### src/rtl/psum_drain.sv
// Collects PE-array psums a fixed latency after start and streams them out lane by lane.
// Define PSUM_DRAIN_ACC_EN to sum PASSES captures per drain instead of draining every capture.
//
// state     | meaning
// ----------+-----------------------------------------------------------
// S_IDLE    | waiting for start
// S_WAIT    | counting down the array latency
// S_CAPTURE | lane register holds the new capture; choose drain or idle
// S_DRAIN   | presenting lanes on the valid/ready stream
module psum_drain #(
  parameter int PE_WIDTH  = 4,
  parameter int NUM_LANES = 3,
  parameter int LATENCY   = 30,
  parameter int PASSES    = 3
) (
  input  logic                                                 clk,
  input  logic                                                 rst,
  input  logic                                                 start,
  input  logic [PE_WIDTH*NUM_LANES-1:0]                        psum_in_flat,
  output logic                                                 out_valid,
  input  logic                                                 out_ready,
  output logic [PE_WIDTH-1:0]                                  out_data,
  output logic [((NUM_LANES > 1) ? $clog2(NUM_LANES) : 1)-1:0] out_lane,
  output logic                                                 out_last,
  output logic                                                 busy,
  output logic                                                 overrun
);

  localparam int LANE_W = (NUM_LANES > 1) ? $clog2(NUM_LANES) : 1;
  localparam int CNT_W  = (LATENCY > 1) ? $clog2(LATENCY) : 1;
  localparam int PASS_W = $clog2(PASSES + 1);
`ifdef PSUM_DRAIN_ACC_EN
  localparam int PASS_TARGET = PASSES;
`else
  localparam int PASS_TARGET = 1;
`endif
  localparam logic [LANE_W-1:0] LAST_LANE = LANE_W'(NUM_LANES - 1);

  typedef enum logic [1:0] {S_IDLE, S_WAIT, S_CAPTURE, S_DRAIN} state_t;

  state_t                             state_q, state_nxt;
  logic [CNT_W-1:0]                   cnt_q, cnt_nxt;
  logic [PASS_W-1:0]                  pass_q, pass_nxt;
  logic [NUM_LANES-1:0][PE_WIDTH-1:0] lanes_q, lanes_nxt;
  logic [LANE_W-1:0]                  lane_q, lane_nxt;
  logic [PE_WIDTH-1:0]                data_q, data_nxt;
  logic                               valid_q, valid_nxt;
  logic                               last_q, last_nxt;
  logic                               overrun_q, overrun_nxt;
  logic                               handshake;

  assign busy      = (state_q != S_IDLE);
  assign handshake = valid_q & out_ready;

  always_comb begin
    state_nxt   = state_q;
    cnt_nxt     = cnt_q;
    pass_nxt    = pass_q;
    lanes_nxt   = lanes_q;
    lane_nxt    = lane_q;
    data_nxt    = data_q;
    valid_nxt   = valid_q;
    last_nxt    = last_q;
    overrun_nxt = overrun_q | (start & busy);

    case (state_q)
      S_IDLE: begin
        if (start) begin
          cnt_nxt   = CNT_W'(LATENCY - 1);
          state_nxt = S_WAIT;
        end
      end
      S_WAIT: begin
        // Capture happens on the edge that leaves WAIT so the sample lands LATENCY edges after start.
        if (cnt_q == '0) begin
          state_nxt = S_CAPTURE;
          lane_nxt  = '0;
          pass_nxt  = pass_q + PASS_W'(1);
`ifdef PSUM_DRAIN_ACC_EN
          for (int i = 0; i < NUM_LANES; i++)
            lanes_nxt[i] = lanes_q[i] + psum_in_flat[PE_WIDTH*i +: PE_WIDTH];
`else
          lanes_nxt = psum_in_flat;
`endif
        end else begin
          cnt_nxt = cnt_q - CNT_W'(1);
        end
      end
      S_CAPTURE: begin
        if (int'(pass_q) < PASS_TARGET) begin
          state_nxt = S_IDLE;
        end else begin
          state_nxt = S_DRAIN;
          valid_nxt = 1'b1;
          data_nxt  = lanes_q[0];
          last_nxt  = (LAST_LANE == '0);
        end
      end
      S_DRAIN: begin
        if (handshake) begin
          if (lane_q == LAST_LANE) begin
            state_nxt = S_IDLE;
            valid_nxt = 1'b0;
            data_nxt  = '0;
            last_nxt  = 1'b0;
            lane_nxt  = '0;
            pass_nxt  = '0;
            lanes_nxt = '0;
          end else begin
            lane_nxt = lane_q + LANE_W'(1);
            data_nxt = lanes_q[lane_nxt];
            last_nxt = (lane_nxt == LAST_LANE);
          end
        end
      end
      default: state_nxt = S_IDLE;
    endcase
  end

  always_ff @(posedge clk or posedge rst) begin
    if (rst) begin
      state_q   <= S_IDLE;
      cnt_q     <= '0;
      pass_q    <= '0;
      lanes_q   <= '0;
      lane_q    <= '0;
      data_q    <= '0;
      valid_q   <= 1'b0;
      last_q    <= 1'b0;
      overrun_q <= 1'b0;
    end else begin
      state_q   <= state_nxt;
      cnt_q     <= cnt_nxt;
      pass_q    <= pass_nxt;
      lanes_q   <= lanes_nxt;
      lane_q    <= lane_nxt;
      data_q    <= data_nxt;
      valid_q   <= valid_nxt;
      last_q    <= last_nxt;
      overrun_q <= overrun_nxt;
    end
  end

  assign out_valid = valid_q;
  assign out_data  = data_q;
  assign out_lane  = lane_q;
  assign out_last  = last_q;
  assign overrun   = overrun_q;

endmodule

### config.mk
export PLATFORM = ihp-sg13g2
export DESIGN_NAME = psum_drain
export DESIGN_NICKNAME = d
export VERILOG_FILES = /design/src/rtl/psum_drain.sv
export SDC_FILE = /design/constraint.sdc
export NUM_CORES = 1
export LEC_CHECK = 0
export BUFFER_PORTS_ARGS = -buffer_cell sg13g2_buf_2
export CAP_MARGIN = 10
export CORE_MARGIN = 20
export CORE_UTILIZATION = 49
export CTS_BUF_LIST = sg13g2_buf_2 sg13g2_buf_4 sg13g2_buf_8
export DETAILED_ROUTE_END_ITERATION = 8
export PLACE_DENSITY_LB_ADDON = 0.25
export SLEW_MARGIN = 20
export SYNTH_ARGS = -nofsm -noshare
export SYNTH_HDL_FRONTEND = slang
export SYNTH_SLANG_ARGS = --single-unit
### constraint.sdc
create_clock -name clk -period 2.16 [get_ports clk]
set_clock_uncertainty 0.1 [all_clocks]
set_input_delay 0.324 -clock clk [delete_from_list [all_inputs] [get_ports clk]]
set_output_delay 0.324 -clock clk [all_outputs]
set_load 0.05 [all_outputs]
### ihp-sg13g2_excerpts/config.mk
# Some lines of ihp-sg13g2/config.mk
# A value set with ?= is a default, which the design's own settings replace.
export DONT_USE_CELLS += \
sg13g2_lgcp_1 \
sg13g2_sighold \
sg13g2_slgcp_1 \
sg13g2_dfrbp_2
export MIN_ROUTING_LAYER    ?= Metal2
export MAX_ROUTING_LAYER    ?= Metal5
### ihp-sg13g2_excerpts/tech.lef
# Some lines of ihp-sg13g2/lef/sg13g2_tech.lef
LAYER Metal2
  TYPE ROUTING ;
  DIRECTION VERTICAL ;
  PITCH 0.48 ;
  WIDTH 0.20 ;
END Metal2
LAYER Metal3
  TYPE ROUTING ;
  DIRECTION HORIZONTAL ;
  PITCH 0.42 ;
  WIDTH 0.20 ;
END Metal3
LAYER Metal4
  TYPE ROUTING ;
  DIRECTION VERTICAL ;
  PITCH 0.48 ;
  WIDTH 0.20 ;
END Metal4
LAYER Metal5
  TYPE ROUTING ;
  DIRECTION HORIZONTAL ;
  PITCH 0.42 ;
  WIDTH 0.20 ;
END Metal5
# Some lines of ihp-sg13g2/lef/sg13g2_stdcell.lef
SITE CoreSite
  CLASS CORE ;
  SIZE 0.48 BY 3.78 ;
END CoreSite
### ihp-sg13g2_excerpts/setRC.tcl
# Some lines of ihp-sg13g2/setRC.tcl
# kohm/um and pF/um, for estimates until the routed wires are extracted.
set_layer_rc -layer Metal2 -resistance 2.53519E-03 -capacitance 1.69121E-04
set_layer_rc -layer Metal3 -resistance 1.54329E-03 -capacitance 1.82832E-04
set_layer_rc -layer Metal4 -resistance 6.31424E-04 -capacitance 1.66454E-04
set_layer_rc -layer Metal5 -resistance 6.84051E-04 -capacitance 8.57431E-05
set_wire_rc -signal -resistance 2.07259E-03 -capacitance 1.73072E-04
set_wire_rc -clock -resistance 2.48603E-03 -capacitance 1.44812E-04
### ihp-sg13g2_excerpts/cells.lib
/* Excerpt of the cell library that the flow read, with its values unchanged. Cells: for some kinds
   of gate, the type with the most instances after synthesis of the first run. Some cells of the
   worst setup path after synthesis of the first run are included. Some of that path's arcs have
   their delay table, with only the index points near the path's slews and loads. Where several
   tables fit an arc's edges, the slowest sets its delay; tables that set no delay on this path are
   left out. The other tables are samples, cut to their first index points. Everything else is left
   out. */
/* ihp-sg13g2/lib/sg13g2_stdcell_typ_1p20V_25C.lib */
library (sg13g2_stdcell_typ_1p20V_25C) {
  delay_model : table_lookup;
  capacitive_load_unit (1,pf);
  leakage_power_unit : "1pW";
  time_unit : "1ns";
  voltage_unit : "1V";
  nom_temperature : 25;
  nom_voltage : 1.2;
  operating_conditions (sg13g2_stdcell_typ_1p20V_25C) {
    process : 1;
    temperature : 25;
    voltage : 1.2;
  }
  power_lut_template (POWER_7x7ds1) {
    variable_1 : input_transition_time;
    variable_2 : total_output_net_capacitance;
  }
  lu_table_template (TIMING_DELAY_7x7ds1) {
    variable_1 : input_net_transition;
    variable_2 : total_output_net_capacitance;
  }
  power_lut_template (passive_POWER_7x1ds1) {
    variable_1 : input_transition_time;
  }
  cell (sg13g2_a21o_1) {
    area : 12.7008;
    cell_leakage_power : 158.296;
    pin (X) {
      direction : "output";
      function : "((A1*A2)+B1)";
      timing () {
        related_pin : "B1";
        timing_sense : positive_unate;
        timing_type : combinational;
        when : "(A1 * !A2)";
        cell_rise (TIMING_DELAY_7x7ds1) {
          index_1 ("0.0186, 0.0966, 0.174");
          index_2 ("0.001, 0.0234, 0.039");
          values ( \
            "0.0528939, 0.119182, 0.162454", \
            "0.0869486, 0.154797, 0.198204", \
            "0.1082, 0.178382, 0.221807" \
          );
        }
      }
      internal_power () {
        related_pin : "B1";
        rise_power (POWER_7x7ds1) {
          index_1 ("0.0186, 0.0966");
          index_2 ("0.001, 0.0234, 0.039");
          values ( \
            "0.0061412, 0.0065501, 0.00655151", \
            "0.00579136, 0.00613839, 0.00627015" \
          );
        }
      }
    }
    pin (A1) {
      direction : "input";
      capacitance : 0.00271758;
    }
    pin (A2) {
      direction : "input";
      capacitance : 0.00280734;
    }
    pin (B1) {
      direction : "input";
      capacitance : 0.00263163;
    }
  }
  cell (sg13g2_a21oi_1) {
    area : 9.072;
    pin (Y) {
      direction : "output";
      function : "!((A1*A2)+B1)";
      timing () {
        related_pin : "A2";
        timing_sense : negative_unate;
        timing_type : combinational;
        cell_rise (TIMING_DELAY_7x7ds1) {
          index_1 ("0.0186, 0.0966, 0.174, 0.3294");
          index_2 ("0.001, 0.0234");
          values ( \
            "0.0549455, 0.186451", \
            "0.0831245, 0.219637", \
            "0.100136, 0.247476", \
            "0.12236, 0.296557" \
          );
        }
      }
    }
    pin (A1) {
      direction : "input";
      capacitance : 0.00301392;
    }
    pin (A2) {
      direction : "input";
      capacitance : 0.00304949;
    }
    pin (B1) {
      direction : "input";
      capacitance : 0.00287829;
    }
  }
  cell (sg13g2_and2_1) {
    area : 9.072;
    cell_leakage_power : 137.61;
    pin (X) {
      direction : "output";
      function : "(A*B)";
    }
    pin (A) {
      direction : "input";
      capacitance : 0.00254256;
    }
    pin (B) {
      direction : "input";
      capacitance : 0.00253612;
    }
  }
  cell (sg13g2_buf_1) {
    area : 7.2576;
    pin (X) {
      direction : "output";
      function : "A";
      timing () {
        related_pin : "A";
        timing_sense : positive_unate;
        timing_type : combinational;
        cell_rise (TIMING_DELAY_7x7ds1) {
          index_1 ("0.174, 0.3294");
          index_2 ("0.001, 0.0234, 0.039, 0.0648");
          values ( \
            "0.103788, 0.170779, 0.214343, 0.286279", \
            "0.132908, 0.202704, 0.246186, 0.317797" \
          );
        }
      }
    }
    pin (A) {
      direction : "input";
      capacitance : 0.00226339;
    }
  }
  cell (sg13g2_dfrbpq_1) {
    area : 48.9888;
    cell_leakage_power : 510.516;
    pin (Q) {
      direction : "output";
      function : "IQ";
      timing () {
        related_pin : "CLK";
        timing_sense : non_unate;
        timing_type : rising_edge;
        cell_rise (TIMING_DELAY_7x7ds1) {
          index_1 ("0.0186, 0.0966, 0.174");
          index_2 ("0.0234, 0.039, 0.0648, 0.108");
          values ( \
            "0.221556, 0.264872, 0.336742, 0.456284", \
            "0.259702, 0.303134, 0.374646, 0.494267", \
            "0.28525, 0.328671, 0.400172, 0.519756" \
          );
        }
      }
    }
    pin (CLK) {
      direction : "input";
      capacitance : 0.00276968;
      internal_power () {
        rise_power (passive_POWER_7x1ds1) {
          index_1 ("0.0186, 0.0966");
          values ( \
            "0.0110468, 0.0106605" \
          );
        }
      }
    }
    pin (D) {
      direction : "input";
      capacitance : 0.00141962;
    }
    pin (RESET_B) {
      direction : "input";
      capacitance : 0.00508666;
    }
    ff (IQ,IQN) {
      clear : "RESET_B'";
      clocked_on : "CLK";
      next_state : "D";
    }
  }
  cell (sg13g2_inv_1) {
    area : 5.4432;
    cell_leakage_power : 63.0032;
    pin (Y) {
      direction : "output";
      function : "!(A)";
    }
    pin (A) {
      direction : "input";
      capacitance : 0.00286745;
    }
  }
  cell (sg13g2_nand4_1) {
    area : 10.8864;
    pin (Y) {
      direction : "output";
      function : "!(A*B*C*D)";
      timing () {
        related_pin : "D";
        timing_sense : negative_unate;
        timing_type : combinational;
        cell_fall (TIMING_DELAY_7x7ds1) {
          index_1 ("0.0966, 0.174");
          index_2 ("0.001, 0.0234");
          values ( \
            "0.108794, 0.289985", \
            "0.1265, 0.313436" \
          );
        }
      }
    }
    pin (A) {
      direction : "input";
      capacitance : 0.00287103;
    }
    pin (B) {
      direction : "input";
      capacitance : 0.00301034;
    }
    pin (C) {
      direction : "input";
      capacitance : 0.00302907;
    }
    pin (D) {
      direction : "input";
      capacitance : 0.00299934;
    }
  }
  cell (sg13g2_nor2b_1) {
    area : 9.072;
    pin (Y) {
      direction : "output";
      function : "!(A+!B_N)";
      timing () {
        related_pin : "B_N";
        timing_sense : positive_unate;
        timing_type : combinational;
        cell_rise (TIMING_DELAY_7x7ds1) {
          index_1 ("0.0966, 0.174");
          index_2 ("0.001, 0.0234, 0.039");
          values ( \
            "0.105429, 0.236985, 0.327056", \
            "0.126989, 0.258726, 0.348764" \
          );
        }
      }
    }
    pin (A) {
      direction : "input";
      capacitance : 0.00292348;
    }
    pin (B_N) {
      direction : "input";
      capacitance : 0.00226593;
    }
  }
  cell (sg13g2_o21ai_1) {
    area : 9.072;
    cell_leakage_power : 126.64;
    pin (Y) {
      direction : "output";
      function : "!((A1+A2)*B1)";
    }
    pin (A1) {
      direction : "input";
      capacitance : 0.00337155;
    }
    pin (A2) {
      direction : "input";
      capacitance : 0.0033406;
    }
    pin (B1) {
      direction : "input";
      capacitance : 0.00320963;
    }
  }
}
After elaboration in Yosys (flattened, before gate mapping) --
Cells that the tools add are included.
Word-level totals: register bits after elaboration 30, output and inout port bits 10
Cells by class: bitwise operators 3, $lt $le $gt $ge 2, reductions and logical operators 12, mux-type cells 33, eq/ne operators 11, add/subtract/negate cells 3
Operators with widths (number):
- two-way mux 12 bit | 3
- case mux 12 bit (2 select lines) | 1
- two-way mux 2 bit | 9
- two-way mux 4 bit | 4
- != test 2 bit (second input constant) | 6
- AND reduction 4 bit | 3
- two-way mux 5 bit | 2
- case mux 5 bit (2 select lines) | 1
- AND reduction 3 bit | 3
- binary-select mux 4 bit (select 2 bit) | 1
- equality test 2 bit (second input constant) | 4
- case mux 2 bit (2 select lines) | 2
- case mux 2 bit (4 select lines) | 1
- case mux 4 bit (2 select lines) | 1
- nonzero test 2 bit | 4
- two-way mux 1 bit | 6
- logical NOT 5 bit | 1
- subtractor 5 x 1 -> 5 bit (second input constant) | 1
- adder 2 x 1 -> 2 bit (second input constant) | 2
- case mux 1 bit (2 select lines) | 2
- less-than comparator 2 x 3 -> 1 bit (second input constant) | 1
- AND 1 bit | 2
- equality test 2 x 1 -> 1 bit (second input constant) | 1
- logical NOT 2 bit | 1
- 2 further kinds | 2

Depth between registers and ports, before layout --
Gate-level depths: netlist of the first run.
depth in word-level cells 6, depth in mapped cells 5, mapped depth without buffers 4

Worst setup path before layout of the first run --
No wires, ideal clock.
path kind register to register, start register lane_q[0], in the netlist out_lane[0], end register lane_q[1], in the netlist out_lane[1], slack 988 ps, cell stages (with the launch flop) 6, setup time 119 ps, period minus slack after synthesis 1172 ps, data arrival time 953 ps, cells stage by stage dfrbpq_1 -> buf_1 -> nor2b_1 -> nand4_1 -> a21oi_1 -> a21o_1
Between the ends: cells in the longest elaborated chain, start to end 4, elaborated cells on any way between the ends 5
Ends and longest elaborated chain:
- start: declaration | RTL line 45 | logic [LANE_W-1:0] lane_q, lane_nxt;
- start signal: assignment | RTL line 136 | lane_q <= lane_nxt;
- adder 2 x 1 -> 2 bit or equality test 2 bit (tied branches) | RTL line 110, 101
- two-way mux 2 bit (*) | RTL line 101 | if (lane_q == LAST_LANE) begin
- two-way mux 2 bit (*) | RTL line 100 | if (handshake) begin
- case mux 2 bit (2 select lines) (*) | RTL line 66 | case (state_q)
Mark *: on every way between the ends. The rest lies on a longest branch, timed or not. The select of a mux whose other input is x is not followed. A chain may end at the register's enable or synchronous reset.

Final worst setup path of the first run --
start register state_q[0], end output busy
Between the ends: cells in the longest elaborated chain, start to end 1
Ends and longest elaborated chain:
- start: declaration | RTL line 41 | state_t state_q, state_nxt;
- start signal: assignment | RTL line 132 | state_q <= state_nxt;
- nonzero test 2 bit | RTL line 52 | assign busy = (state_q != S_IDLE);
- end: declaration | RTL line 25 | output logic busy,
No other way between the ends.

Use of the excerpt's cells after synthesis of the first run --
Instances and area:
- dfrbpq_1 | number 30, area 1469.7 um^2
- a21o_1 | number 18, area 228.6 um^2
- and2_1 | number 14, area 127.0 um^2
- a21oi_1 | number 12, area 108.9 um^2
- o21ai_1 | number 11, area 99.8 um^2
- inv_1 | number 9, area 49.0 um^2
- nor2b_1 | number 6, area 54.4 um^2
- buf_1 | number 2, area 14.5 um^2
- nand4_1 | number 1, area 10.9 um^2
- other types (15) | number 44, area 478.8 um^2
- total | number 147, area 2641.6 um^2

Worst setup path after synthesis of the first run, arc by arc --
No wires, ideal clock.
Start of the path: path kind register to register, launch clock arrival 0.0000 ns
Arcs:
- dfrbpq_1 | arc CLK to Q, edge in and out rise to rise, input transition 0.0000 ns, fanout 3, output load 0.0553 pF, cell delay 0.3012 ns, output arrival 0.3012 ns
- buf_1 | arc A to X, edge in and out rise to rise, input transition 0.2309 ns, fanout 10, output load 0.0339 pF, cell delay 0.2117 ns, output arrival 0.5129 ns
- nor2b_1 | arc B_N to Y, edge in and out rise to rise, input transition 0.1470 ns, fanout 2, output load 0.0057 pF, cell delay 0.1472 ns, output arrival 0.6600 ns
- nand4_1 | arc D to Y, edge in and out rise to fall, input transition 0.0999 ns, fanout 1, output load 0.0030 pF, cell delay 0.1258 ns, output arrival 0.7858 ns
- a21oi_1 | arc A2 to Y, edge in and out fall to rise, input transition 0.1079 ns, fanout 1, output load 0.0027 pF, cell delay 0.0961 ns, output arrival 0.8819 ns
- a21o_1 | arc B1 to X, edge in and out rise to rise, input transition 0.0574 ns, fanout 1, output load 0.0014 pF, cell delay 0.0711 ns, output arrival 0.9530 ns
End of the path: data arrival time 0.9530 ns, required time 1.9408 ns, slack 0.9878 ns

==> out/metrics.yaml, run 1 <==
worst_setup_path:
  cp_max_fo: 6
  worstSetupPathType: "reg -> out"
  r2r_start: "cnt_q[0]"
  critPathArrivalTime_ns: 1.04
  endpoint_kind: "primary output"
  cp-endpoint: "busy"
  critPathRequiredTime_ns: 1.74
  crit_path_start_kind: "flop"
  reg2reg_slack_ns: 0.76
  regToRegEndpoint: "lanes_q[8]"
  critical_path.startpoint: "state_q[0]"
  reg2reg_depth: 5
layout:
  fillCellCount: 252
  nNetsFinal: 206
  drive_above_1_share_pct: 18.9
  final_common_cell: "dfrbpq_1"
  design_area_um2: 3050
  stdcell_count: 190
  final_cell_mix: "dfrbpq_1, buf_2, a21o_1"
  syn_to_final_growth_pct: 15.5
  diodes: 0
global_routing:
  grt-busiest-layer: "Metal2"
  antenna_found_initial: 0
  grtUsageTotal_pct: 5.29
  grt_max_degree: 9
  gr-usage-metal2_pct: 13.1
  grt_pass1_vias: 1200
  metal4_usage_pct: 0
  grt_pass1_wl_um: 7180
  overflow: 0
  grt_use_metal3_pct: 8.61
cts:
  cts_resized: 0
  cts_tree: "built"
  clkTransAtPathRegs_ns: 0.04
  cts.sinks: 30
  cts_root_buffer: "buf_4"
  cts_hold_buf: 0
  clk_path_buf_depth: 2
  cts_setup_buffers: 0
  h-tree-depth: 3
  cts_buffers: 9
  clock_latency_ns: 0.21
timing:
  hold_ws_ns: 0.173
  fmax_mhz: 683
  min_period_over_period_pct: 67.8
  fin_tns_setup_ns: 0
  setup_viol: 0
  max_slew.worst_pin.slew_ns: 0.267
  fin_crit_ns: 1.46
  timing.final.hold_violations: 0
  drv_slew: 0
  fin_ws_ns: 0.697
  max_slew_margin_pct: 89.4
  rsz0062_at_grt: "false"
  drv_fanout: 0
synth:
  syn_avg_cell_area_um2: 18.0
  ys.warnings.count: 1
  syn_nets: 163
  synthMuxAreaShare_pct: 2.75
  synth_cell_type_count: 24
  ys_seq_area_share_pct: 55.6
  synth_seq_cells: 30
  netlist_instances: 147
  syn_area_um2: 2640
  synth_compound_area_share_pct: 20.8
  synth_comb_area_leader: "compound AO/OA/AOI/OAI gates"
  synthXorXnorAreaFrac_pct: 0
  yosys.area_share.simple_pct: 17.2
power_and_ir_drop:
  clockPowerShare_pct: 13.5
  leakagePower_nw: 136
  combPwrFrac_pct: 30.4
  switchingPower_uw: 602
  sw_frac_of_total_pct: 29.1
  irDropWorstVdd_mv: 3.28
  power_density_nw_per_um2: 678
  p_int_mw: 1.47
  p_seq_share_pct: 56.1
placed_design:
  dp_hpwl_um: 3520
  post-place-ws_ns: 0.780
  gp_congestion: 0.485
  dp.cells: 179
  numPortBuffers: 25
  dpl-instance-area_um2: 2910
detailed_routing:
  wl_um: 4490
  routed_via_density: 6.24
  wl_per_cell_um: 23.6
  drtIter0Drc: 46
  drt_first_pass_iters: 4
  drc: 0
  ant_nets: 0
  metal2Wirelength_um: 2350
  dr_wl_metal3_um: 2020
  wl_metal4_um: 119
  vias: 1186
hold_path:
  holdPathStages: 2
  hold_class: "in -> reg"
run_status:
  status: "finished, final reports clean"
floorplanning:
  dieHeight_um: 113
  fp-row-count: 18
  pin_count: 26
  initial_core_util_pct: 53.2
  n_tap_cell: 0
  dieArea_um2: 12900
  core_area_um2: 4960
  die_w_um: 113
run:
  drv_cap: 0
## critical path, cell delays in order, from the launching register on
cell,delay [ns]
dfrbpq_1,0.22
buf_1,0.15
buf_1,0.15
inv_1,0.09
nand2_1,0.07
buf_2,0.15
## sequential cells by signal, indices dropped and copies added, names as in the netlist
signal / flops
pass_q: 2
out_data: 4
overrun: 1
state_q: 2
out_lane: 2
out_last: 1
cnt_q: 5
out_valid: 1
lanes_q: 12
## layout make-up
cell class | count | area, um2 | area share, %
Clock inverter | 2 | 10.9 | 0.357
Clock buffer | 9 | 131 | 4.28
Multi-Input combinational cell | 103 | 1080 | 35.3
Sequential cell | 30 | 1470 | 48.2
Timing Repair Buffer | 37 | 314 | 10.3
Inverter | 9 | 49.0 | 1.61
## worst min path at each step
stage,start,slack [ns],end
floorplan,cnt_q[3],0.18,cnt_q[3]
global placement,overrun,0.17,overrun
detailed placement,overrun,0.18,overrun
CTS,out_ready,0.17,out_valid
global route,out_ready,0.16,out_valid
finish,out_ready,0.17,out_valid
## power groups by stage
stage               registers, mW  logic [mW]  clock network [mW]
floorplan                    1.24       0.376                   0
global placement             1.16       0.620                   0
detailed placement           1.17       0.631                   0
CTS                          1.16       0.634               0.285
global route                 1.18       0.695               0.311
finish                       1.16       0.629               0.280
## metal layers
layer   up-vias  part of all wire [%]
Metal1      626                     -
Metal2      538                    52
Metal3       22                    45
Metal4        0                   2.7
Metal5        -                     0
## synthesized netlist by cell type
cell	count	area share, %
a21o_1	18	8.7
a21oi_1	12	4.1
a21oi_2	1	0.55
a221oi_1	3	1.6
a22oi_1	5	2.1
and2_1	14	4.8
and4_1	1	0.55
buf_1	2	0.55
buf_2	2	0.69
buf_4	1	0.55
dfrbpq_1	30	56
inv_1	9	1.9
mux2_1	4	2.7
nand2_1	8	2.2
nand2b_1	2	0.69
nand3b_1	2	0.96
nand4_1	1	0.41
nor2_1	5	1.4
nor2b_1	6	2.1
nor3_1	2	0.69
nor3_2	1	0.62
o21ai_1	11	3.8
or2_1	5	1.7
or4_1	2	1.1
## kinds of logic after synthesis
logic type / count (synthesis)
AO/OA/AOI/OAI: 50
buffers and inverters: 14
flip-flops: 30
multiplexers: 4
AND/OR/NAND/NOR: 49
## stage by stage
step / power [mW] / utilization, %
3_3_place_gp: 1.78 / 58.6
3_5_place_dp: 1.80 / 58.6
4_1_cts: 2.08 / 61.4
6_report: 2.07 / 61.4
5_1_grt: 2.19 / 61.4
2_1_floorplan: 1.62 / -
Note: power is estimated with default switching activity, not from simulation.
==> run 2: changes to the inputs <==
Clock period 2.16 ns to 1.5 ns, I/O delays scaled along.
==> run 2 against run 1 <==
Net effect: final cell count grew 0.53%; total power grew 46%; clock-buffer cell count is the same; routed wire length grew 4.6%; core utilization grew 0.18 points; clock power grew 49%; via count grew 1.5%; worst setup slack lost 0.55 ns; critical endpoint unchanged; largest power group unchanged.
==> out/metrics.yaml, run 2 (synthesis results as in run 1) <==
timing:
  max_slew_margin_pct: 86.5
  fin_tns_setup_ns: 0
  fin_crit_ns: 1.36
  max_slew.worst_pin.slew_ns: 0.339
  drv_slew: 0
  rsz0062_at_grt: "false"
  fmax_mhz: 737
  min_period_over_period_pct: 90.5
  setup_viol: 0
  timing.final.hold_violations: 0
  drv_fanout: 0
cts:
  cts_resized: 0
  clock_latency_ns: 0.22
  cts_buffers: 9
  cts_setup_buffers: 0
  cts_root_buffer: "buf_4"
  h-tree-depth: 3
  clk_path_buf_depth: 2
  clkTransAtPathRegs_ns: 0.04
  cts_hold_buf: 0
  cts_tree: "built"
  cts.sinks: 30
layout:
  diodes: 0
  largest_reg_flops: 12
  drive_above_1_share_pct: 19.4
  final_common_cell: "dfrbpq_1"
  final_cell_mix: "dfrbpq_1, buf_2, a21o_1"
  syn_to_final_growth_pct: 15.8
  stdcell_count: 191
  top_register: "lanes_q"
  nNetsFinal: 207
worst_setup_path:
  crit_top_cell: "buf_2"
  crit_chain: "buf_1 > buf_2 > inv_1 > nand2_1 > buf_2"
  crit_path_start_kind: "flop"
  crit_path_top_delay_cell: "dfrbpq_1"
  critPathRequiredTime_ns: 1.17
  endpoint_kind: "primary output"
  r2r_start: "cnt_q[1]"
  critPathArrivalTime_ns: 1.03
  cp_max_fo: 6
  worstSetupPathType: "reg -> out"
  critical_path.startpoint: "state_q[0]"
  cpPeakStageDelay_ns: 0.24
hold_path:
  hold_class: "in -> reg"
  min-delay-start: "out_ready"
power_and_ir_drop:
  p_seq_share_pct: 55.6
  p_int_mw: 2.12
  leakagePower_nw: 136
  combPwrFrac_pct: 30.6
  sw_frac_of_total_pct: 29.8
  switchingPower_uw: 899
  power_density_nw_per_um2: 985
  clockPowerShare_pct: 13.8
  irDropWorstVdd_mv: 6.90
detailed_routing:
  vias: 1204
  ant_nets: 0
  dr_wl_metal3_um: 2120
  wl_per_cell_um: 24.6
  metal2Wirelength_um: 2480
  drtIter0Drc: 92
  drc: 0
  routed_via_density: 6.30
  wl_um: 4690
  wl_metal4_um: 89
  drt_first_pass_iters: 4
floorplanning:
  initial_core_util_pct: 53.2
  dieArea_um2: 12900
  core_area_um2: 4960
  dieHeight_um: 113
  pin_count: 26
  fp-row-count: 18
  die_w_um: 113
  n_tap_cell: 0
placed_design:
  dp.cells: 180
  dp_hpwl_um: 3610
  numPortBuffers: 25
  gp_congestion: 0.488
global_routing:
  grtUsageTotal_pct: 5.61
  grt_max_degree: 9
  grt_pass1_vias: 1263
  grt_pass1_wl_um: 7660
  antenna_found_initial: 0
  overflow: 0
run:
  drv_cap: 0
run_status:
  status: "finished, final reports clean"
==> run 2: cell count changes in the layout (fill, tap and decap cells not counted), sizes merged <==
cell  change
buf       +1
==> run 2: path summary, 6_finish.rpt <==
path	to	slack [ns]	cells after the start
setup / recovery	busy	0.14	5
hold / removal	out_valid	0.07	2
setup reg to reg	pass_q[0]	0.22	5
hold reg to reg	overrun	0.19	1
max in group asynchronous	out_data[0]	0.73	3
min in group asynchronous	lanes_q[6]	0.24	2
==> run 2: worst max-delay path: cells and delay by family, from the launching register on <==
family | cells | cell delay (ns)
flops | 1 | 0.24
simple gates | 1 | 0.07
buf+inv | 4 | 0.51
==> run 2: metal layers <==
metal,share of wire (%),vias to the layer above,GRT usage [%]
Metal2,53,547,14.2
Metal3,45,27,8.87
Metal1,-,630,-
Metal5,0,-,0
Metal4,1.9,0,0
==> run 2: layout make-up <==
class                   instances  area, um2
clock buffers                   9        131
clock inverters                 2       10.9
fillers                       258       1910
inverters                       9       49.0
multi-input cells             103       1080
flip-flops and latches         30       1470
repair buffers                 38        323
==> run 2: stage by stage <==
step / total power [mW] / instance area, um2 / setup WS, ns / utilization, % / hold WS [ns]
5_1_grt: 3.17 / 3060 / 0.0437 / 61.6 / 0.0552
3_5_place_dp: 2.60 / 2920 / 0.249 / 58.7 / 0.177
6_report: 3.01 / 3060 / 0.143 / 61.6 / 0.0703
2_1_floorplan: 2.33 / 2640 / 0.328 / - / 0.178
4_1_cts: 3.02 / 3060 / 0.100 / 61.6 / 0.0637
3_3_place_gp: 2.57 / 2920 / 0.291 / 58.7 / 0.172
==> run 2: power groups by stage <==
stage,clock network (mW),registers (mW),logic (mW)
3_5_place_dp,0,1.68,0.918
6_report,0.416,1.68,0.923
4_1_cts,0.423,1.67,0.922
5_1_grt,0.460,1.70,1.02
2_1_floorplan,0,1.79,0.541
3_3_place_gp,0,1.67,0.898
==> run 3: changes to the inputs <==
Settings changed: PLACE_DENSITY from default to 0.86, PLACE_DENSITY_LB_ADDON 0.25 to default.
Clock period 1.5 ns to 1.1 ns, I/O delays scaled along.
==> run 3 against run 2 <==
Net effect: the run now ends with setup timing unresolved; global-route usage increased by 0.56 points; routed wire length grew 12%; first-iteration DRC count up 41%; clock-buffer cell count grew 5; critical path depth is the same; total power up 50%; via count increased by 5.1%; combinational power grew 61%; register-to-register slack lost 0.25 ns; design area is 7.3% higher; critical path type is now reg -> reg; highest routed layer unchanged.
==> out/metrics.yaml, run 3 (synthesis results as in run 1) <==
cts:
  clock_latency_ns: 0.21
  h-tree-depth: 3
  cts.sinks: 30
  clk_path_buf_depth: 2
  clkTransAtPathRegs_ns: 0.04
  cts_tree: "built"
  cts_buffers: 9
  cts_root_buffer: "buf_4"
power_and_ir_drop:
  power_mw: 4.52
  sw_frac_of_total_pct: 29.6
  leakagePower_nw: 126
  switchingPower_mw: 1.34
  p_int_mw: 3.18
  p_seq_share_pct: 52.3
  combPwrFrac_pct: 33.0
  power_density_nw_per_um2: 1380
  irDropWorstVdd_mv: 8.31
  clockPowerShare_pct: 14.6
timing:
  min_period_over_period_pct: 102
  timing.final.hold_violations: 0
  drv_slew: 0
  fmax_mhz: 889
  setup_viol: 7
  rsz0062_at_grt: "true"
  max_slew.worst_pin.slew_ns: 0.218
  drv_fanout: 0
  fin_tns_setup_ns: -0.0560
  fin_ws_ns: -0.0251
  max_slew_margin_pct: 91.3
  fin_crit_ns: 1.13
placed_design:
  gp_congestion: 0.508
  dpl-instance-area_um2: 3000
  numPortBuffers: 25
  dp_hpwl_um: 3970
  post-place-ws_ns: -0.0475
layout:
  design_area_um2: 3280
  final_common_cell: "buf_2"
  largest_reg_flops: 12
  drive_above_1_share_pct: 27.4
  post-route-util_pct: 66.1
  syn_to_final_growth_pct: 24.2
  fillCellCount: 244
  final_cell_mix: "buf_2, dfrbpq_1, a21o_1"
  diodes: 0
  nNetsFinal: 219
  top_register: "lanes_q"
global_routing:
  antenna_found_initial: 0
  grtUsageTotal_pct: 6.16
  overflow: 0
  metal4_usage_pct: 0.114
  grt_max_degree: 9
  grt_use_metal3_pct: 8.73
  grt-busiest-layer: "Metal2"
  grt_pass1_vias: 1279
  grt_pass1_wl_um: 8380
  gr-usage-metal2_pct: 16.9
detailed_routing:
  drt_first_pass_iters: 4
  drtIter0Drc: 130
  drc: 0
  wl_um: 5240
  ant_nets: 0
  routed_via_density: 6.09
  vias: 1266
  wl_per_cell_um: 25.2
worst_setup_path:
  critPathArrivalTime_ns: 1.12
  endpoint_kind: "flop"
  cpPeakStageDelay_ns: 0.22
  critPathTopFamily: "simple AND/OR/NAND/NOR gates"
  reg2reg_slack_ns: -0.03
  crit_chain: "or4_1 > buf_1 > or2_1 > o21ai_1 > a21o_1"
  worstSetupPathType: "reg -> reg"
  cp_max_fo: 4
  critPathRequiredTime_ns: 1.10
  crit_path_top_delay_cell: "or4_1"
  path_buf_inv: 1
  crit_path_start_kind: "flop"
floorplanning:
  n_tap_cell: 0
  die_w_um: 113
  dieArea_um2: 12900
  pin_count: 26
  fp-row-count: 18
  dieHeight_um: 113
  initial_core_util_pct: 53.2
  core_area_um2: 4960
run_status:
  violations: "setup timing"
  status: "finished, violations left"
hold_path:
  hold_class: "in -> reg"
run:
  drv_cap: 0
## run 3: final timing paths
check                      startpoint  cells past startpoint          end
min reg2reg                   overrun                      1      overrun
max in group asynchronous         rst                      3  out_data[3]
min                             start                      2      overrun
max                          cnt_q[0]                      5    pass_q[1]
min in group asynchronous         rst                      2   lanes_q[1]
max reg2reg                  cnt_q[0]                      5    pass_q[1]
## run 3: timing repair
| item | CTS | global route |
|---|---|---|
| setup endpoints to repair | 14 | 19 |
| pin swaps | 7 | 3 |
| resized for setup | 9 | 8 |
| endpoints found under the hold margin | 1 | 0 |
| hold buffers | 1 | 0 |
| setup buffers | 1 | 2 |
## run 3: routing by layer
metal / wire length (um) / vias to the layer above
Metal5: 0 / -
Metal4: 397 / 0
Metal3: 2010 / 66
Metal2: 2830 / 546
Metal1: - / 654
## run 3: worst register-to-register path, stage by stage (launching register included)
cell and delay [ns]:
dfrbpq_1 0.18, or4_1 0.22, buf_1 0.11, or2_1 0.15, o21ai_1 0.13, a21o_1 0.11
## run 3: cell type report
class | instances | area [um2] | share of cell area [%]
clock inverters | 2 | 10.9 | 0.332
inverters | 9 | 52.6 | 1.60
multi-input cells | 103 | 1080 | 33.0
flip-flops and latches | 30 | 1480 | 45.0
repair buffers | 50 | 483 | 14.7
clock buffers | 14 | 176 | 5.36
## run 3: stage by stage
step	hold slack [ns]	cells
after detailed placement	0.178	189
after CTS	0.0443	206
after floorplan	0.134	147
final	0.0548	208
after global routing	0.0345	208
after global placement	0.171	189
## run 3: power by group through the flow
stage | logic, mW | clock network (mW) | registers, mW
2_1_floorplan | 0.741 | 0 | 2.44
3_5_place_dp | 1.41 | 0 | 2.37
4_1_cts | 1.46 | 0.676 | 2.36
3_3_place_gp | 1.34 | 0 | 2.34
6_report | 1.49 | 0.662 | 2.37
5_1_grt | 1.64 | 0.735 | 2.41
